This design was run with a modified .lib file in place of the original IHP SG13G2 PDK's. Gate delays, capacitances and power were changed (see the excerpt below), so these are not the results of the original IHP SG13G2. The PDK's .lef, .gds and wire RC files are unchanged.

--- src/rtl/mod_100_if.sv ---
//------------------------------------------------------------------------------
// Module      : mod_100_if
// Description : Control and timing bundle for the modulo-DIVISOR counter /
//               clock divider.
//               BCD digits are present only when MOD_100_BCD_EN is defined.
// Revision    : 1.0 - initial release
//------------------------------------------------------------------------------
`default_nettype none

interface mod_100_if #(
    parameter int CW = 7
);
    logic          en;
    logic          clk_mod;
    logic          tick;
    logic [CW-1:0] count;
`ifdef MOD_100_BCD_EN
    logic [3:0]    bcd_tens;
    logic [3:0]    bcd_units;

    modport master (output en, input clk_mod, input tick, input count,
                    input bcd_tens, input bcd_units);
    modport slave  (input en, output clk_mod, output tick, output count,
                    output bcd_tens, output bcd_units);
`else
    modport master (output en, input clk_mod, input tick, input count);
    modport slave  (input en, output clk_mod, output tick, output count);
`endif
endinterface

`default_nettype wire

--- src/rtl/mod_100.sv ---
//------------------------------------------------------------------------------
// Module      : mod_100
// Description : Free-running modulo-DIVISOR counter with 50% divided clock,
//               wrap tick and optional BCD digits (macro MOD_100_BCD_EN).
// Revision    : 1.0 - initial release
//------------------------------------------------------------------------------
`default_nettype none

module mod_100 #(
    parameter int DIVISOR = 100,
    parameter int CW      = $clog2(DIVISOR)
) (
    input  wire logic clk,
    input  wire logic rst,
    mod_100_if.slave  bus
);

    localparam logic [CW-1:0] c_LAST = CW'(DIVISOR - 1);
    localparam logic [CW-1:0] c_HALF = CW'(DIVISOR / 2);

    logic [CW-1:0] count_q;
    logic [CW-1:0] count_d;
    logic          clk_mod_q;
    logic          tick_q;
    logic          wrap;

    always_comb begin
        wrap    = (count_q == c_LAST);
        count_d = wrap ? '0 : count_q + CW'(1);
    end

    // Disabled cycles freeze everything except tick, which drops so a wrap
    // pulse is never stretched by a pause.
    always_ff @(posedge clk) begin
        if (rst) begin
            count_q   <= '0;
            clk_mod_q <= 1'b0;
            tick_q    <= 1'b0;
        end else if (bus.en) begin
            count_q   <= count_d;
            clk_mod_q <= (count_d >= c_HALF);
            tick_q    <= wrap;
        end else begin
            tick_q    <= 1'b0;
        end
    end

    assign bus.count   = count_q;
    assign bus.clk_mod = clk_mod_q;
    assign bus.tick    = tick_q;

`ifdef MOD_100_BCD_EN
    logic [3:0] tens_q;
    logic [3:0] tens_d;
    logic [3:0] units_q;
    logic [3:0] units_d;

    always_comb begin
        tens_d  = tens_q;
        units_d = units_q + 4'd1;
        if (wrap) begin
            tens_d  = 4'd0;
            units_d = 4'd0;
        end else if (units_q == 4'd9) begin
            tens_d  = tens_q + 4'd1;
            units_d = 4'd0;
        end
    end

    always_ff @(posedge clk) begin
        if (rst) begin
            tens_q  <= 4'd0;
            units_q <= 4'd0;
        end else if (bus.en) begin
            tens_q  <= tens_d;
            units_q <= units_d;
        end
    end

    assign bus.bcd_tens  = tens_q;
    assign bus.bcd_units = units_q;
`endif

endmodule

`default_nettype wire

--- src/flat_wrapper.sv ---
// flat-port wrapper written by rule: the top's interface ports become plain ports
module mod_100_flat 
#(
    parameter int DIVISOR = 100,
    parameter int CW      = $clog2(DIVISOR)
)
  (clk, rst, bus_en, bus_clk_mod, bus_tick, bus_count);
  mod_100_if #(.CW(CW)) bus_i ();
  input  wire logic clk;
  input  wire logic rst;
  input wire logic [$bits(bus_i.en)-1:0] bus_en;
  output wire logic [$bits(bus_i.clk_mod)-1:0] bus_clk_mod;
  output wire logic [$bits(bus_i.tick)-1:0] bus_tick;
  output wire logic [$bits(bus_i.count)-1:0] bus_count;
  assign bus_i.en = bus_en;
  assign bus_clk_mod = bus_i.clk_mod;
  assign bus_tick = bus_i.tick;
  assign bus_count = bus_i.count;
  mod_100 #(.DIVISOR(DIVISOR), .CW(CW)) u_core (.clk(clk), .rst(rst), .bus(bus_i));
endmodule
--- config.mk ---
export PLATFORM = ihp-sg13g2
export DESIGN_NAME = mod_100_flat
export DESIGN_NICKNAME = d
export VERILOG_FILES = /design/src/rtl/mod_100_if.sv /design/src/rtl/mod_100.sv /design/src/flat_wrapper.sv
export SDC_FILE = /design/constraint.sdc
export NUM_CORES = 1
export LEC_CHECK = 0
export ABC_AREA = 1
export BUFFER_PORTS_ARGS = -buffer_cell sg13g2_buf_2
export CAP_MARGIN = 25
export CELL_PAD_IN_SITES_DETAIL_PLACEMENT = 1
export CELL_PAD_IN_SITES_GLOBAL_PLACEMENT = 1
export CORE_AREA = 20 20 83 86
export DETAILED_ROUTE_END_ITERATION = 8
export DIE_AREA = 0 0 103 106
export GPL_ROUTABILITY_DRIVEN = 0
export LIB_FILES = /design/modified/sg13g2_stdcell_typ_1p20V_25C.lib
export PLACE_DENSITY = 0.51
export SYNTH_ARGS = -nofsm -noshare
export SYNTH_HDL_FRONTEND = slang
export SYNTH_SLANG_ARGS = --single-unit
--- constraint.sdc ---
create_clock -name clk -period 1.2 [get_ports clk]
set_input_delay 0.24 -clock clk [delete_from_list [all_inputs] [get_ports clk]]
set_output_delay 0.24 -clock clk [all_outputs]
set_load 0.02 [all_outputs]
--- ihp-sg13g2_excerpts/config.mk ---
# From ihp-sg13g2/config.mk (excerpt)
# The design's config.mk overrides what is set with ?=.
export DONT_USE_CELLS += \
sg13g2_lgcp_1 \
sg13g2_sighold \
sg13g2_slgcp_1 \
sg13g2_dfrbp_2
export MIN_ROUTING_LAYER    ?= Metal2
export MAX_ROUTING_LAYER    ?= Metal5
--- ihp-sg13g2_excerpts/tech.lef ---
# From ihp-sg13g2/lef/sg13g2_tech.lef (excerpt)
LAYER Metal1
  TYPE ROUTING ;
  DIRECTION HORIZONTAL ;
  PITCH 0.42 ;
  WIDTH 0.16 ;
END Metal1
LAYER Metal2
  TYPE ROUTING ;
  DIRECTION VERTICAL ;
  PITCH 0.48 ;
  WIDTH 0.20 ;
END Metal2
LAYER Metal3
  TYPE ROUTING ;
  DIRECTION HORIZONTAL ;
  PITCH 0.42 ;
  WIDTH 0.20 ;
END Metal3
LAYER Metal4
  TYPE ROUTING ;
  DIRECTION VERTICAL ;
  PITCH 0.48 ;
  WIDTH 0.20 ;
END Metal4
LAYER Metal5
  TYPE ROUTING ;
  DIRECTION HORIZONTAL ;
  PITCH 0.42 ;
  WIDTH 0.20 ;
END Metal5
# From ihp-sg13g2/lef/sg13g2_stdcell.lef (excerpt)
SITE CoreSite
  CLASS CORE ;
  SIZE 0.48 BY 3.78 ;
END CoreSite
--- ihp-sg13g2_excerpts/setRC.tcl ---
# From ihp-sg13g2/setRC.tcl (excerpt)
# Resistance in kohm and capacitance in pF, per um of wire. Final timing uses extracted values instead.
set_layer_rc -layer Metal2 -resistance 2.53519E-03 -capacitance 1.69121E-04
set_layer_rc -layer Metal3 -resistance 1.54329E-03 -capacitance 1.82832E-04
set_layer_rc -layer Metal4 -resistance 6.31424E-04 -capacitance 1.66454E-04
set_layer_rc -layer Metal5 -resistance 6.84051E-04 -capacitance 8.57431E-05
set_wire_rc -signal -resistance 2.07259E-03 -capacitance 1.73072E-04
set_wire_rc -clock -resistance 2.48603E-03 -capacitance 1.44812E-04
--- ihp-sg13g2_excerpts/modified/cells.lib ---
/* modified .lib (not the original values) */
/* Excerpt of the modified library that the flow read. Cells: for some kinds of gate, the type with
   the most instances after synthesis of run 1. It also covers part of the worst setup path after
   synthesis of run 1. Some of that path's arcs have their delay table, with only the index points
   near the path's slews and loads. Further tables are examples, with their first few index points
   only. Other cells, attributes and tables are omitted. */
/* /design/modified/sg13g2_stdcell_typ_1p20V_25C.lib (modified) */
library (sg13g2_stdcell_typ_1p20V_25C) {
  delay_model : table_lookup;
  capacitive_load_unit (1,pf);
  leakage_power_unit : "1pW";
  time_unit : "1ns";
  voltage_unit : "1V";
  nom_voltage : 1.2;
  power_lut_template (POWER_7x7ds1) {
    variable_1 : input_transition_time;
    variable_2 : total_output_net_capacitance;
  }
  lu_table_template (TIMING_DELAY_7x7ds1) {
    variable_1 : input_net_transition;
    variable_2 : total_output_net_capacitance;
  }
  power_lut_template (passive_POWER_7x1ds1) {
    variable_1 : input_transition_time;
  }
  cell (sg13g2_a21oi_1) {
    area : 9.072;
    cell_leakage_power : 81.2787;
    pin (Y) {
      direction : "output";
      function : "!((A1*A2)+B1)";
      timing () {
        related_pin : "A1";
        timing_sense : negative_unate;
        timing_type : combinational;
        cell_fall (TIMING_DELAY_7x7ds1) {
          index_1 ("0.0186, 0.0966, 0.174");
          index_2 ("0.001, 0.0234, 0.039");
          values ( \
            "0.0418564, 0.142334, 0.210201", \
            "0.0727506, 0.186864, 0.255344", \
            "0.0920783, 0.22603, 0.29832" \
          );
        }
      }
      internal_power () {
        related_pin : "B1";
        rise_power (POWER_7x7ds1) {
          index_1 ("0.0186, 0.0966");
          index_2 ("0.001, 0.0234");
          values ( \
            "0.00178587, 0.00214219", \
            "0.00173854, 0.00194401" \
          );
        }
      }
    }
    pin (A1) {
      direction : "input";
      capacitance : 0.00274267;
      rise_capacitance : 0.00271719;
      fall_capacitance : 0.00276815;
    }
    pin (A2) {
      direction : "input";
      capacitance : 0.00277504;
      rise_capacitance : 0.0028172;
      fall_capacitance : 0.00273288;
    }
    pin (B1) {
      direction : "input";
      capacitance : 0.00261924;
      rise_capacitance : 0.00268341;
      fall_capacitance : 0.00255509;
    }
  }
  cell (sg13g2_buf_1) {
    area : 7.2576;
    cell_leakage_power : 40.8173;
    pin (X) {
      direction : "output";
      function : "A";
      timing () {
        related_pin : "A";
        timing_sense : positive_unate;
        timing_type : combinational;
        cell_rise (TIMING_DELAY_7x7ds1) {
          index_1 ("0.0186, 0.0966, 0.174");
          index_2 ("0.001, 0.0234, 0.039");
          values ( \
            "0.0626231, 0.145297, 0.200203", \
            "0.104548, 0.188027, 0.243023", \
            "0.130773, 0.215182, 0.270072" \
          );
        }
      }
    }
    pin (A) {
      direction : "input";
      capacitance : 0.00183335;
      rise_capacitance : 0.00185711;
      fall_capacitance : 0.00180958;
    }
  }
  cell (sg13g2_dfrbpq_1) {
    area : 48.9888;
    cell_leakage_power : 275.679;
    pin (Q) {
      direction : "output";
      function : "IQ";
      timing () {
        related_pin : "CLK";
        timing_sense : non_unate;
        timing_type : rising_edge;
        cell_rise (TIMING_DELAY_7x7ds1) {
          index_1 ("0.0186, 0.0966");
          index_2 ("0.0234, 0.039");
          values ( \
            "0.327903, 0.392011", \
            "0.384359, 0.448638" \
          );
        }
      }
    }
    pin (CLK) {
      direction : "input";
      capacitance : 0.00318513;
      rise_capacitance : 0.00341475;
      fall_capacitance : 0.00291724;
      internal_power () {
        rise_power (passive_POWER_7x1ds1) {
          index_1 ("0.0186, 0.0966, 0.174");
          values ( \
            "0.00629668, 0.00607648, 0.00609153" \
          );
        }
      }
    }
    pin (D) {
      direction : "input";
      capacitance : 0.00163256;
      rise_capacitance : 0.00162096;
      fall_capacitance : 0.00164418;
    }
    pin (RESET_B) {
      direction : "input";
      capacitance : 0.00584966;
      rise_capacitance : 0.00586108;
      fall_capacitance : 0.00584014;
    }
    ff (IQ,IQN) {
      clear : "RESET_B'";
      clocked_on : "CLK";
      next_state : "D";
    }
  }
  cell (sg13g2_inv_1) {
    area : 5.4432;
    cell_leakage_power : 24.5712;
    pin (Y) {
      direction : "output";
      function : "!(A)";
    }
    pin (A) {
      direction : "input";
      capacitance : 0.00266673;
      rise_capacitance : 0.00271486;
      fall_capacitance : 0.00261861;
    }
  }
  cell (sg13g2_inv_2) {
    area : 7.2576;
    pin (Y) {
      direction : "output";
      function : "!(A)";
      timing () {
        related_pin : "A";
        timing_sense : negative_unate;
        timing_type : combinational;
        cell_fall (TIMING_DELAY_7x7ds1) {
          index_1 ("0.0966, 0.174");
          index_2 ("0.001, 0.0468");
          values ( \
            "0.0516693, 0.177046", \
            "0.0648729, 0.228297" \
          );
        }
      }
    }
    pin (A) {
      direction : "input";
      capacitance : 0.00527764;
      rise_capacitance : 0.00537205;
      fall_capacitance : 0.00518322;
    }
  }
  cell (sg13g2_nand2_1) {
    area : 7.2576;
    cell_leakage_power : 34.9356;
    pin (Y) {
      direction : "output";
      function : "!(A*B)";
    }
    pin (A) {
      direction : "input";
      capacitance : 0.00230874;
      rise_capacitance : 0.00234211;
      fall_capacitance : 0.00227538;
    }
    pin (B) {
      direction : "input";
      capacitance : 0.0023825;
      rise_capacitance : 0.00247682;
      fall_capacitance : 0.00228816;
    }
  }
  cell (sg13g2_nand2_2) {
    area : 10.8864;
    pin (Y) {
      direction : "output";
      function : "!(A*B)";
      timing () {
        related_pin : "B";
        timing_sense : negative_unate;
        timing_type : combinational;
        cell_fall (TIMING_DELAY_7x7ds1) {
          index_1 ("0.174, 0.3294");
          index_2 ("0.001, 0.0468");
          values ( \
            "0.101846, 0.290452", \
            "0.12591, 0.365041" \
          );
        }
      }
    }
    pin (A) {
      direction : "input";
      capacitance : 0.0044733;
      rise_capacitance : 0.00454738;
      fall_capacitance : 0.00439922;
    }
    pin (B) {
      direction : "input";
      capacitance : 0.0045705;
      rise_capacitance : 0.00476185;
      fall_capacitance : 0.00437916;
    }
  }
  cell (sg13g2_nand2b_1) {
    area : 9.072;
    pin (Y) {
      direction : "output";
      function : "!(!A_N*B)";
      timing () {
        related_pin : "A_N";
        timing_sense : positive_unate;
        timing_type : combinational;
        cell_fall (TIMING_DELAY_7x7ds1) {
          index_1 ("0.0186, 0.0966, 0.174, 0.3294");
          index_2 ("0.001, 0.0234");
          values ( \
            "0.0902164, 0.228508", \
            "0.136596, 0.275741", \
            "0.16537, 0.304943", \
            "0.205417, 0.346566" \
          );
        }
      }
    }
    pin (A_N) {
      direction : "input";
      capacitance : 0.00179374;
      rise_capacitance : 0.00181768;
      fall_capacitance : 0.00176981;
    }
    pin (B) {
      direction : "input";
      capacitance : 0.0024203;
      rise_capacitance : 0.00251497;
      fall_capacitance : 0.00232563;
    }
  }
  cell (sg13g2_nor2_1) {
    area : 7.2576;
    cell_leakage_power : 52.2418;
    pin (Y) {
      direction : "output";
      function : "!(A+B)";
      internal_power () {
        related_pin : "B";
        rise_power (POWER_7x7ds1) {
          index_1 ("0.0186, 0.0966");
          index_2 ("0.001, 0.0234, 0.039");
          values ( \
            "0.00167468, 0.00198792, 0.0019898", \
            "0.00161214, 0.00179802, 0.00182465" \
          );
        }
      }
    }
    pin (A) {
      direction : "input";
      capacitance : 0.00270621;
      rise_capacitance : 0.00268084;
      fall_capacitance : 0.00273157;
    }
    pin (B) {
      direction : "input";
      capacitance : 0.00259796;
      rise_capacitance : 0.00266357;
      fall_capacitance : 0.00253235;
    }
  }
  cell (sg13g2_nor2b_2) {
    area : 12.7008;
    pin (Y) {
      direction : "output";
      function : "!(A+!B_N)";
      timing () {
        related_pin : "A";
        timing_sense : negative_unate;
        timing_type : combinational;
        cell_rise (TIMING_DELAY_7x7ds1) {
          index_1 ("0.0186, 0.0966");
          index_2 ("0.001, 0.0468, 0.078");
          values ( \
            "0.0390168, 0.211986, 0.326507", \
            "0.0651577, 0.256849, 0.371547" \
          );
        }
      }
    }
    pin (A) {
      direction : "input";
      capacitance : 0.00504777;
      rise_capacitance : 0.0051869;
      fall_capacitance : 0.00490864;
    }
    pin (B_N) {
      direction : "input";
      capacitance : 0.00238562;
      rise_capacitance : 0.00242527;
      fall_capacitance : 0.00234597;
    }
  }
  cell (sg13g2_tiehi) {
    area : 7.2576;
    cell_leakage_power : 34.259;
    pin (L_HI) {
      direction : "output";
      function : "1";
    }
  }
  cell (sg13g2_xnor2_1) {
    area : 14.5152;
    cell_leakage_power : 75.9591;
    pin (Y) {
      direction : "output";
      function : "!(A^B)";
      timing () {
        related_pin : "A";
        timing_sense : non_unate;
        timing_type : combinational;
        cell_rise (TIMING_DELAY_7x7ds1) {
          index_1 ("0.0186, 0.0966, 0.174");
          index_2 ("0.001, 0.0234, 0.039");
          values ( \
            "0.0658193, 0.225562, 0.33438", \
            "0.0991447, 0.264485, 0.373744", \
            "0.119847, 0.298104, 0.408306" \
          );
        }
      }
    }
    pin (A) {
      direction : "input";
      capacitance : 0.00579044;
      rise_capacitance : 0.00582463;
      fall_capacitance : 0.00575626;
    }
    pin (B) {
      direction : "input";
      capacitance : 0.00524096;
      rise_capacitance : 0.0052629;
      fall_capacitance : 0.00521902;
    }
  }
}
(results with the modified .lib)
## Cells and area after synthesis of run 1, for the excerpt's cell types

Cells by type:

| cell type | number | total area (µm²) |
|---|---|---|
| a21oi_1 | 14 | 127.0 |
| inv_1 | 11 | 59.9 |
| nor2_1 | 10 | 72.6 |
| dfrbpq_1 | 9 | 440.9 |
| nand2_1 | 4 | 29.0 |
| nand2_2 | 3 | 32.7 |
| buf_1 | 2 | 14.5 |
| xnor2_1 | 1 | 14.5 |
| nor2b_2 | 1 | 12.7 |
| nand2b_1 | 1 | 9.1 |
| inv_2 | 1 | 7.3 |
| tiehi | 1 | 7.3 |
| types not in the excerpt (8) | 12 | 132.4 |
| all cells | 70 | 959.8 |

## Cell delays on the worst setup path before layout of run 1

Ideal clock, no wire load.

- Kind: reg-to-reg
- Clock arrival at the launching flip-flop: 0.0000 ns

Arcs:

| cell type | pins | transitions | input transition (ns) | output load (pF) | cell delay (ns) |
|---|---|---|---|---|---|
| dfrbpq_1 | CLK to Q | rise to rise | 0.0000 | 0.0357 | 0.3648 |
| nand2_2 | B to Y | rise to fall | 0.2253 | 0.0192 | 0.1914 |
| nand2b_1 | A_N to Y | fall to fall | 0.1413 | 0.0049 | 0.1775 |
| nor2b_2 | A to Y | fall to rise | 0.0682 | 0.0134 | 0.1056 |
| inv_2 | A to Y | rise to fall | 0.1017 | 0.0069 | 0.0690 |
| nand2_2 | A to Y | fall to rise | 0.0467 | 0.0073 | 0.0538 |
| nand2_2 | A to Y | rise to fall | 0.0566 | 0.0023 | 0.0591 |
| nand2_1 | B to Y | fall to rise | 0.0392 | 0.0027 | 0.0555 |
| a21oi_1 | A1 to Y | rise to fall | 0.0413 | 0.0016 | 0.0538 |

- Arrival: 1.1306 ns
- Required time: 1.0141 ns
- Setup slack: -0.1165 ns

(results with the modified .lib)
==> impl_results.md, run 1 <==
* Tapcell Cnt at 0
* Area growth syn-to-layout at 42.9%
* Root Buffer: buf_2
* Clock power frac at 28.5%
* Power Internal at about 0.00032 W
* Leakage at roughly 83 nW
* MaxCap Viol Count at 0
* Flops & latches, synth at 9
* Fill cell count at ~300
* Drt total wl at 2220 um
* First-pass GRT wire length at 3450 um
* Initial antenna violation count at 0
* Half-perimeter wire length after placement at 1760 um
* Area of the multi-input gates at 459 um^2
* Layout Cells excl Fill at 116
* Total GRT Usage at 2.94%
* RSZ-0062 raised after global routing: true
* Starting Density at 25.4%
* Fin. max-slew vios at 0
* Xor/xnor share of the synthesized area at 3.02%
* Seq. cell area at between 400 and 500 um^2
* Pins over their fanout limit at 0
* Power per cell area at 322 nW/um^2
* Worst-path clk slew at roughly 0.080 ns
* Starting DRC count in detailed routing at 42
* Share of layout cells above drive strength 1 at a little under a third
* Post-Syn Instances at 70
* Crit path launch type: register
* Nets@finish at between 100 and 150
* Vias in the first global route at 648
* Critical path, cell by cell: nand2_2 -> nor3_2 -> nand3_1 -> nand2_1 -> a21oi_2 -> nor3_2
* Crit path DAT at ~1.3 ns
* Worst-path fanout max at 6
* Cell mode on critical path: nor3_2
* Cell area after placement at 1270 um^2
* Post-DRT Antenna Nets at 0
* Cts bufs inserted at 3
* Post-Syn Area per Cell at approximately 14 um^2
* Syn Std Cell Area at 960 um^2
* Detail-routed via count per cell at 4.80
* PnR worst setup slack at -0.0722 ns
* Yosys warnings at 1
* Kind of critical path: reg2reg
* Die width at 103 um
* Hold Path Class: in2reg
* Cells after DPL at 109
* Die H at 106 um
* First-pass DRT Iterations at 4
* Fin crit share at 106%
* Buffers on Ports at 11
* Htree depth at 1
* Largest net degree at the start of global routing at 8
* Most common cell after layout, fill and taps aside: buf_1
* Hold depth at 2
* Final Hold Viols at 0
* Simple-gate area share of the yosys netlist at 26.1%
* Mux cell area share after synthesis at 0%
* Core Area at roughly 3800 um^2
* Worst-Margin Slew at 0.232 ns
* Final setup violation count at 5
* Final core occ at between 30% and 40%
* Failing checks: negative setup slack
* Post-route cell area at 1370 um^2
* Worst vdd ir at 1.92 mV
* Part of the power in registers at ~55%
* Total congestion overflow at 0
* Clock Sinks at 9
* Combinational share of power at around 16%
* Pre-CTS setup slack at -0.0462 ns
* Sw Ratio at 27.6%
* Worst path required time at 1.22 ns
* Worst-skew pair later-pin latency at 0.20 ns
* Sequential fraction of the synthesis area at 45.9%
* Worst slew margin at 90.7%
* F_max at between 700 and 800 MHz
* DRC viols at 0
* Largest stage delay, worst path at 0.31 ns
* Crit path capture type: register
* WL per Instance at approximately 19 um
* N_diodes at 0
* Worst R2R Path Depth at 6
* Status: finished with violations
* Main combinational cell family by area after synthesis: simple AND/OR/NAND/NOR gates
* Sw Pwr at 0.000122 W
* Compound-gate portion of the synthesized area at around 16%
* Cts hold-fix bufs at 0
* Clock Tree Buf Depth at 2
* Number of I/O pins at 12
* Synth cell types at 20
* Fin crit period at 1.27 ns
* Most frequent cells in the layout: buf_1, buf_2, a21oi_1
* Slowest stage cell, crit path: dfrbpq_2
* Overall via count from detail_route at 557
* # rows at 16
* Worst Skew at approximately 0.0025 ns
* Worst R2R Setup Slack at -0.07 ns
* CTS tree: done
* Die area at 10900 um^2
* Total power at roughly 0.00044 W
-- metrics by stage --
stage               hold slack [ns]  setup TNS [ns]
floorplan                     0.457         -0.0152
global placement              0.476         -0.0348
detailed placement            0.487         -0.0575
CTS                           0.257          -0.114
global route                  0.245           -1.13
finish                        0.259          -0.242
-- flip-flops by register name (all words and copies together) (netlist names) --
register and flops:
u_core.bus.count 7, u_core.bus.tick 1, u_core.bus.clk_mod 1
-- worst max-delay path, delay by kind of cell (launching register included) --
kind            cells  cell delay (ns)
compound gates      1             0.09
flops               1             0.31
simple gates        5             0.70
-- metal layers --
| layer | wire length, um | GRT usage, % | part of all wire, % | vias up |
|---|---|---|---|---|
| Metal2 | 1240 | 7.54 | 56 | 241 |
| Metal4 | 4 | 0 | 0.18 | 0 |
| Metal3 | 972 | 4.64 | 44 | 2 |
| Metal5 | 0 | 0 | 0 | - |
| Metal1 | - | - | - | 314 |
-- what timing repair did --
item                       in CTS  in global routing
gates resized for setup         3                  5
setup endpoints to repair       4                  7
setup buffers                   2                  1
pin swaps                       1                  2
-- Yosys cell counts --
library cell,n,share of area [%]
nor2_1,10,7.6
nor2_2,1,1.1
nor3_1,4,3.8
a21oi_1,14,13
nor4_1,2,2.3
nand3_1,1,0.95
nand2b_1,1,0.95
nor3_2,1,1.7
nand2_2,3,3.4
inv_2,1,0.76
xor2_1,1,1.5
tiehi,1,0.76
buf_1,2,1.5
xnor2_1,1,1.5
a21o_1,1,1.3
a22oi_1,1,1.1
inv_1,11,6.2
nand2_1,4,3.0
dfrbpq_1,9,46
nor2b_2,1,1.3
-- path summary, 6_finish.rpt --
path                                           from                  end
worst max register to register  u_core.bus.count[0]  u_core.bus.count[6]
worst max-delay path            u_core.bus.count[0]  u_core.bus.count[6]
worst min-delay path                            rst  u_core.bus.count[1]
worst min register to register   u_core.bus.clk_mod   u_core.bus.clk_mod
-- power by group through the flow --
stage	Clock, W	Sequential [W]	Combinational (W)
finish	0.000126	0.000244	0.0000725
global route	0.000145	0.000245	0.0000826
CTS	0.000131	0.000244	0.0000724
detailed placement	0	0.000249	0.0000704
global placement	0	0.000249	0.0000696
floorplan	0	0.000258	0.0000317
-- area by class of cell --
cell class | instances | area share, %
Timing Repair Buffer | 36 | 20.8
Clock buffer | 4 | 3.04
Multi-Input combinational cell | 46 | 33.5
Inverter | 12 | 5.16
Sequential cell | 9 | 32.8
Tie cell | 9 | 4.76
-- kinds of logic after synthesis --
kind of cell	Yosys count
flops	9
simple gates	28
buf+inv	14
other cells	1
compound gates	16
xor+xnor	2
(Power assumes the default switching activity.)
==> run 2, diff against run 1 <==
--- a/config.mk
+++ b/config.mk
@@ -15,6 +15,7 @@
 export DIE_AREA = 0 0 103 106
 export GPL_ROUTABILITY_DRIVEN = 0
 export LIB_FILES = /design/modified/sg13g2_stdcell_typ_1p20V_25C.lib
+export MAX_ROUTING_LAYER = Metal4
 export PLACE_DENSITY = 0.51
 export SYNTH_ARGS = -nofsm -noshare
 export SYNTH_HDL_FRONTEND = slang
(results with the modified .lib)
==> impl_results.md, run 2 (synthesis gave the netlist of run 1 again) <==
* Cell area after placement at 1270 um^2 (unchanged)
* Starting Density at 25.4% (unchanged)
* Failing checks: negative setup slack (unchanged)
* Worst R2R Path Depth at 8 (was 6)
* Metal4 WL at 0 um (was 4 um)
* First-pass DRT Iterations at 3 (was 4)
* Kind of critical path: reg2reg (unchanged)
* Starting DRC count in detailed routing at 27 (was 42)
* Worst vdd ir at 1.89 mV (was 1.92 mV)
* Die width at 103 um (unchanged)
* Leakage at 82.8 nW (unchanged)
* Cts hold-fix bufs at 0 (unchanged)
* F_max at 792 MHz (was 786 MHz)
* Worst-skew pair later-pin latency at 0.20 ns (about the same)
* Buffers on Ports at 11 (unchanged)
* Final setup violation count at 5 (unchanged)
* Fin crit share at 105% (was 106%)
* Most common cell after layout, fill and taps aside: buf_1 (unchanged)
* Post-route cell area at 1370 um^2 (unchanged)
* Hold depth at 2 (unchanged)
* WL per Instance at 19.1 um (unchanged)
* Area growth syn-to-layout at 42.9% (unchanged)
* Fin crit period at 1.26 ns (was 1.27 ns)
* Status: finished with violations (unchanged)
* Clock Sinks at 9 (unchanged)
* Power per cell area at 323 nW/um^2 (was 322 nW/um^2)
* RSZ-0062 raised after global routing: true (unchanged)
* Cts bufs inserted at 3 (unchanged)
* Crit path DAT at 1.31 ns (was 1.29 ns)
* N_diodes at 0 (unchanged)
* Initial antenna violation count at 0 (unchanged)
* Pre-CTS setup slack at -0.0462 ns (unchanged)
* Final Hold Viols at 0 (unchanged)
* Nets@finish at 120 (unchanged)
* Detail-routed via count per cell at 4.80 (unchanged)
* Crit path capture type: register (unchanged)
* MaxCap Viol Count at 0 (unchanged)
* Hold Path Class: in2reg (unchanged)
* Pins over their fanout limit at 0 (unchanged)
* DRT Metal2 WL at 1250 um (was 1240 um)
* Share of layout cells above drive strength 1 at 31.0% (unchanged)
* Die area at 10900 um^2 (unchanged)
* Worst-Margin Slew at 0.235 ns (was 0.232 ns)
* Final core occ at 36.3% (unchanged)
* Most frequent cells in the layout: buf_1, buf_2, a21oi_1 (unchanged)
* DRC viols at 0 (unchanged)
* Worst-path fanout max at 6 (unchanged)
* Vias in the first global route at 649 (was 648)
* CTS tree: done (unchanged)
* Half-perimeter wire length after placement at 1760 um (unchanged)
* Die H at 106 um (unchanged)
* Htree depth at 1 (unchanged)
* First-pass GRT wire length at 3460 um (was 3450 um)
* Overall via count from detail_route at 557 (unchanged)
* Total GRT Usage at 4.13% (was 2.94%)
* PnR worst setup slack at -0.0634 ns (was -0.0722 ns)
* Core Area at 3770 um^2 (unchanged)
* Largest net degree at the start of global routing at 8 (unchanged)
* Max FFs per register at 7 (unchanged)
* Number of I/O pins at 12 (unchanged)
* Worst Skew at 0.00515 ns (was 0.00255 ns)
* Tapcell Cnt at 0 (unchanged)
* Post-DRT Antenna Nets at 0 (unchanged)
* Drt total wl at 2220 um (unchanged)
* # rows at 16 (unchanged)
* Root Buffer: buf_2 (unchanged)
* Worst-path clk slew at 0.08 ns (about the same)
* Metal3 WL at 966 um (was 972 um)
* Worst path required time at 1.24 ns (was 1.22 ns)
* Crit path launch type: register (unchanged)
* Total congestion overflow at 0 (unchanged)
* Fin. max-slew vios at 0 (unchanged)
* Top layer used by detailed routing: Metal3 (was Metal4)
* Worst slew margin at 90.6% (was 90.7%)
* Clock Tree Buf Depth at 2 (unchanged)
==> run 2: report_power, final <==
group,switching [W],total (W),internal (W)
sequential,0.00000534,0.000244,0.000239
clock,0.0000689,0.000126,0.0000571
combinational,0.0000483,0.0000726,0.0000243
total,0.000122,0.000443,0.000320
==> run 2: layout make-up <==
| type | instances | area (um^2) |
|---|---|---|
| inverters | 12 | 70.8 |
| multi-input cells | 46 | 459 |
| clock buffers | 4 | 41.7 |
| repair buffers | 36 | 285 |
| fillers | 299 | 2400 |
| tie cells | 9 | 65.3 |
| flip-flops and latches | 9 | 450 |
==> run 2: metal layers <==
layer	track usage, %	vias to the layer above
Metal4	0	0
Metal2	7.54	241
Metal1	-	316
Metal3	4.64	0
Metal5	-	-
==> run 2: repair_timing <==
action | 4_1_cts | 5_1_grt
endpoints found under the setup margin | 4 | 7
pin swaps | 1 | 2
setup buffers | 2 | 1
gates cloned | 0 | 0
resized for setup | 3 | 5
==> run 2: stage by stage <==
stage / hold slack (ns) / total power [W] / TNS [ns] / std cells
detailed placement: 0.487 / 0.000319 / -0.0575 / 109
CTS: 0.257 / 0.000447 / -0.114 / 115
finish: 0.262 / 0.000443 / -0.243 / 116
floorplan: 0.457 / 0.000290 / -0.0152 / 78
global placement: 0.476 / 0.000318 / -0.0348 / 109
global route: 0.248 / 0.000470 / -1.11 / 116
==> run 2: worst paths after layout <==
check / slack, ns / endpoint / from
setup reg to reg: -0.06 / u_core.bus.clk_mod / u_core.bus.count[0]
hold reg to reg: 0.54 / u_core.bus.clk_mod / u_core.bus.clk_mod
hold / removal: 0.26 / u_core.bus.count[1] / rst
setup / recovery: -0.06 / u_core.bus.clk_mod / u_core.bus.count[0]
==> run 2: worst max-delay path: stages (launching register included) <==
cell	delay [ns]
dfrbpq_2	0.31
nand2_2	0.15
nand2b_1	0.18
nor2b_2	0.13
inv_2	0.09
nand2_2	0.06
nand2_2	0.06
nand2_1	0.06
a21oi_1	0.06
==> run 3, diff against run 2 <==
--- a/config.mk
+++ b/config.mk
@@ -11,6 +11,7 @@
 export CELL_PAD_IN_SITES_DETAIL_PLACEMENT = 1
 export CELL_PAD_IN_SITES_GLOBAL_PLACEMENT = 1
 export CORE_AREA = 20 20 83 86
+export CTS_BUF_LIST = sg13g2_buf_16
 export DETAILED_ROUTE_END_ITERATION = 8
 export DIE_AREA = 0 0 103 106
 export GPL_ROUTABILITY_DRIVEN = 0
(results with the modified .lib)
==> impl_results.md, run 3 (synthesis gave the netlist of run 1 again) <==
* Hold_ws at 0.320 ns (was 0.262 ns)
* Overall via count from detail_route at 561 (was 557)
* Buffers on Ports at 11 (unchanged)
* Power per cell area at 446 nW/um^2 (was 323 nW/um^2)
* Starting Density at 25.4% (unchanged)
* Largest stage delay, worst path at 0.28 ns (was 0.31 ns)
* Total congestion overflow at 0 (unchanged)
* Most frequent cells in the layout: buf_1, buf_2, inv_1, a21oi_1, tiehi (was buf_1, buf_2, a21oi_1)
* RSZ-0062 raised after global routing: true (unchanged)
* Total power at 0.000683 W (was 0.000443 W)
* Share of layout cells above drive strength 1 at 35.3% (was 31.0%)
* DRC viols at 0 (unchanged)
* Initial antenna violation count at 0 (unchanged)
* Fin crit share at 106% (was 105%)
* MaxCap Viol Count at 0 (unchanged)
* # rows at 16 (unchanged)
* Grt peak-use layer: Metal2 (unchanged)
* First-pass GRT wire length at 3510 um (was 3460 um)
* Crit path DAT at 1.24 ns (was 1.31 ns)
* Crit path launch type: register (unchanged)
* Root Buffer: buf_16 (was buf_2)
* Worst-Margin Slew at 0.283 ns (was 0.235 ns)
* Fin crit period at 1.27 ns (was 1.26 ns)
* Top delay family on crit path: simple AND/OR/NAND/NOR gates (unchanged)
* Global Route Metal2 Usage at 7.63% (was 7.54%)
* PnR worst setup slack at -0.0735 ns (was -0.0634 ns)
* Die area at 10900 um^2 (unchanged)
* CP Depth at 7 (was 8)
* Most common cell after layout, fill and taps aside: buf_1 (unchanged)
* Kind of critical path: reg2reg (unchanged)
* Worst Min Path Start: rst (unchanged)
* Nets@finish at 123 (was 120)
* Die H at 106 um (unchanged)
* Grt Metal3 use at 4.61% (was 4.64%)
* Tapcell Cnt at 0 (unchanged)
* Metal4 Usage GRT at 0% (unchanged)
* Clock Tree Buf Depth at 2 (unchanged)
* Worst R2R Path Depth at 7 (was 8)
* Die width at 103 um (unchanged)
* Pins over their fanout limit at 0 (unchanged)
* Status: finished with violations (unchanged)
* Worst Skew at 0.000608 ns (was 0.00515 ns)
* Layout Cells excl Fill at 119 (was 116)
* Leakage at 77.8 nW (was 82.8 nW)
* Cts hold-fix bufs at 0 (unchanged)
* Htree depth at 1 (unchanged)
* Pre-CTS setup slack at -0.0462 ns (unchanged)
* Drt total wl at 2240 um (was 2220 um)
* Clock Sinks at 9 (unchanged)
* Cell mode on critical path: nand2_2 (unchanged)
* Final core occ at 40.6% (was 36.3%)
* WL per Instance at 18.8 um (was 19.1 um)
* Failing checks: negative setup slack (unchanged)
* Worst r2r src: u_core.bus.count[0] (unchanged)
* Hold Path Class: in2reg (unchanged)
* Worst setup path start: u_core.bus.count[0] (unchanged)
* Worst-skew pair later-pin latency at 0.15 ns (was 0.20 ns)
* Worst path required time at 1.17 ns (was 1.24 ns)
* First-pass DRT Iterations at 4 (was 3)
* Hold depth at 2 (unchanged)
* Vias in the first global route at 642 (was 649)
* Fin. max-slew vios at 0 (unchanged)
* Slowest stage cell, crit path: dfrbpq_2 (unchanged)
* Hold EP: u_core.bus.count[3] (was u_core.bus.count[1])
* Starting DRC count in detailed routing at 18 (was 27)
* Worst-path fanout max at 5 (was 6)
* Total GRT Usage at 4.14% (was 4.13%)
* Final Hold Viols at 0 (unchanged)
* Post-DRT Antenna Nets at 0 (unchanged)
* Cells after DPL at 109 (unchanged)
* Crit path capture type: register (unchanged)
* Worst slew margin at 88.7% (was 90.6%)
* Reg2reg end: u_core.bus.clk_mod (unchanged)
* Worst-path clk slew at 0.03 ns (was 0.08 ns)
* Half-perimeter wire length after placement at 1760 um (unchanged)
* Number of I/O pins at 12 (unchanged)
* Cts bufs inserted at 3 (unchanged)
* Worst vdd ir at 3.11 mV (was 1.89 mV)
* N_diodes at 0 (unchanged)
* Critical path, cell by cell: nand2_2 -> buf_2 -> nor4_2 -> nor2_2 -> nor3_1 -> nand2_2 -> a21oi_1 (was nand2_2 -> nand2b_1 -> nor2b_2 -> inv_2 -> nand2_2 -> nand2_2 -> nand2_1 -> a21oi_1)
* Largest net degree at the start of global routing at 8 (unchanged)
* Max FFs per register at 7 (unchanged)
* F_max at 785 MHz (was 792 MHz)
* Worst R2R Setup Slack at -0.07 ns (was -0.06 ns)
* Detail-routed via count per cell at 4.71 (was 4.80)
* WP buf/inv at 1 (unchanged)
* Area growth syn-to-layout at 59.5% (was 42.9%)
* CTS tree: done (unchanged)
* Core Area at 3770 um^2 (unchanged)
* Final setup violation count at 7 (was 5)
==> run 3: how the worst max path moves through the flow <==
stage,end
after floorplan,u_core.bus.clk_mod
after global placement,u_core.bus.count[5]
after detailed placement,u_core.bus.clk_mod
after CTS,u_core.bus.clk_mod
after global routing,u_core.bus.count[5]
final,u_core.bus.clk_mod
==> run 3: worst register-to-register path, stage by stage (launching register included) <==
cell and delay, ns:
dfrbpq_2 0.28, nand2_2 0.15, buf_2 0.16, nor4_2 0.13, nor2_2 0.08, nor3_1 0.13, nand2_2 0.09, a21oi_1 0.07
==> run 3: repair_timing <==
action | 4_1_cts | 5_1_grt
pin swaps | 1 | 4
setup buffers | 3 | 3
resized for setup | 4 | 12
setup endpoints to repair | 4 | 7
==> run 3: final cells by class <==
class,instances,area [um^2]
Clock inverter,1,5.44
Tie cell,9,65.3
Fill cell,292,2240
Sequential cell,9,448
Timing Repair Buffer,39,307
Clock buffer,3,136
Multi-Input combinational cell,46,495
Inverter,12,74.4
==> run 3: per-layer routing <==
metal	part of all wire, %	wire (um)
Metal2	57	1270
Metal3	43	972
Metal4	0	0
Metal5	0	0
==> run 3: power by group <==
part           internal, W  total (W)  switching, W
Clock             0.000263   0.000358     0.0000956
Sequential        0.000242   0.000247    0.00000571
Combinational    0.0000265  0.0000772     0.0000507
Total             0.000531   0.000683      0.000152
==> run 3: stage by stage <==
| stage | area (um^2) | TNS [ns] |
|---|---|---|
| 5_1_grt | 1530 | -1.25 |
| 4_1_cts | 1460 | -0.0581 |
| 6_report | 1530 | -0.295 |
| 2_1_floorplan | 1030 | -0.0152 |
| 3_5_place_dp | 1270 | -0.0575 |
| 3_3_place_gp | 1270 | -0.0348 |
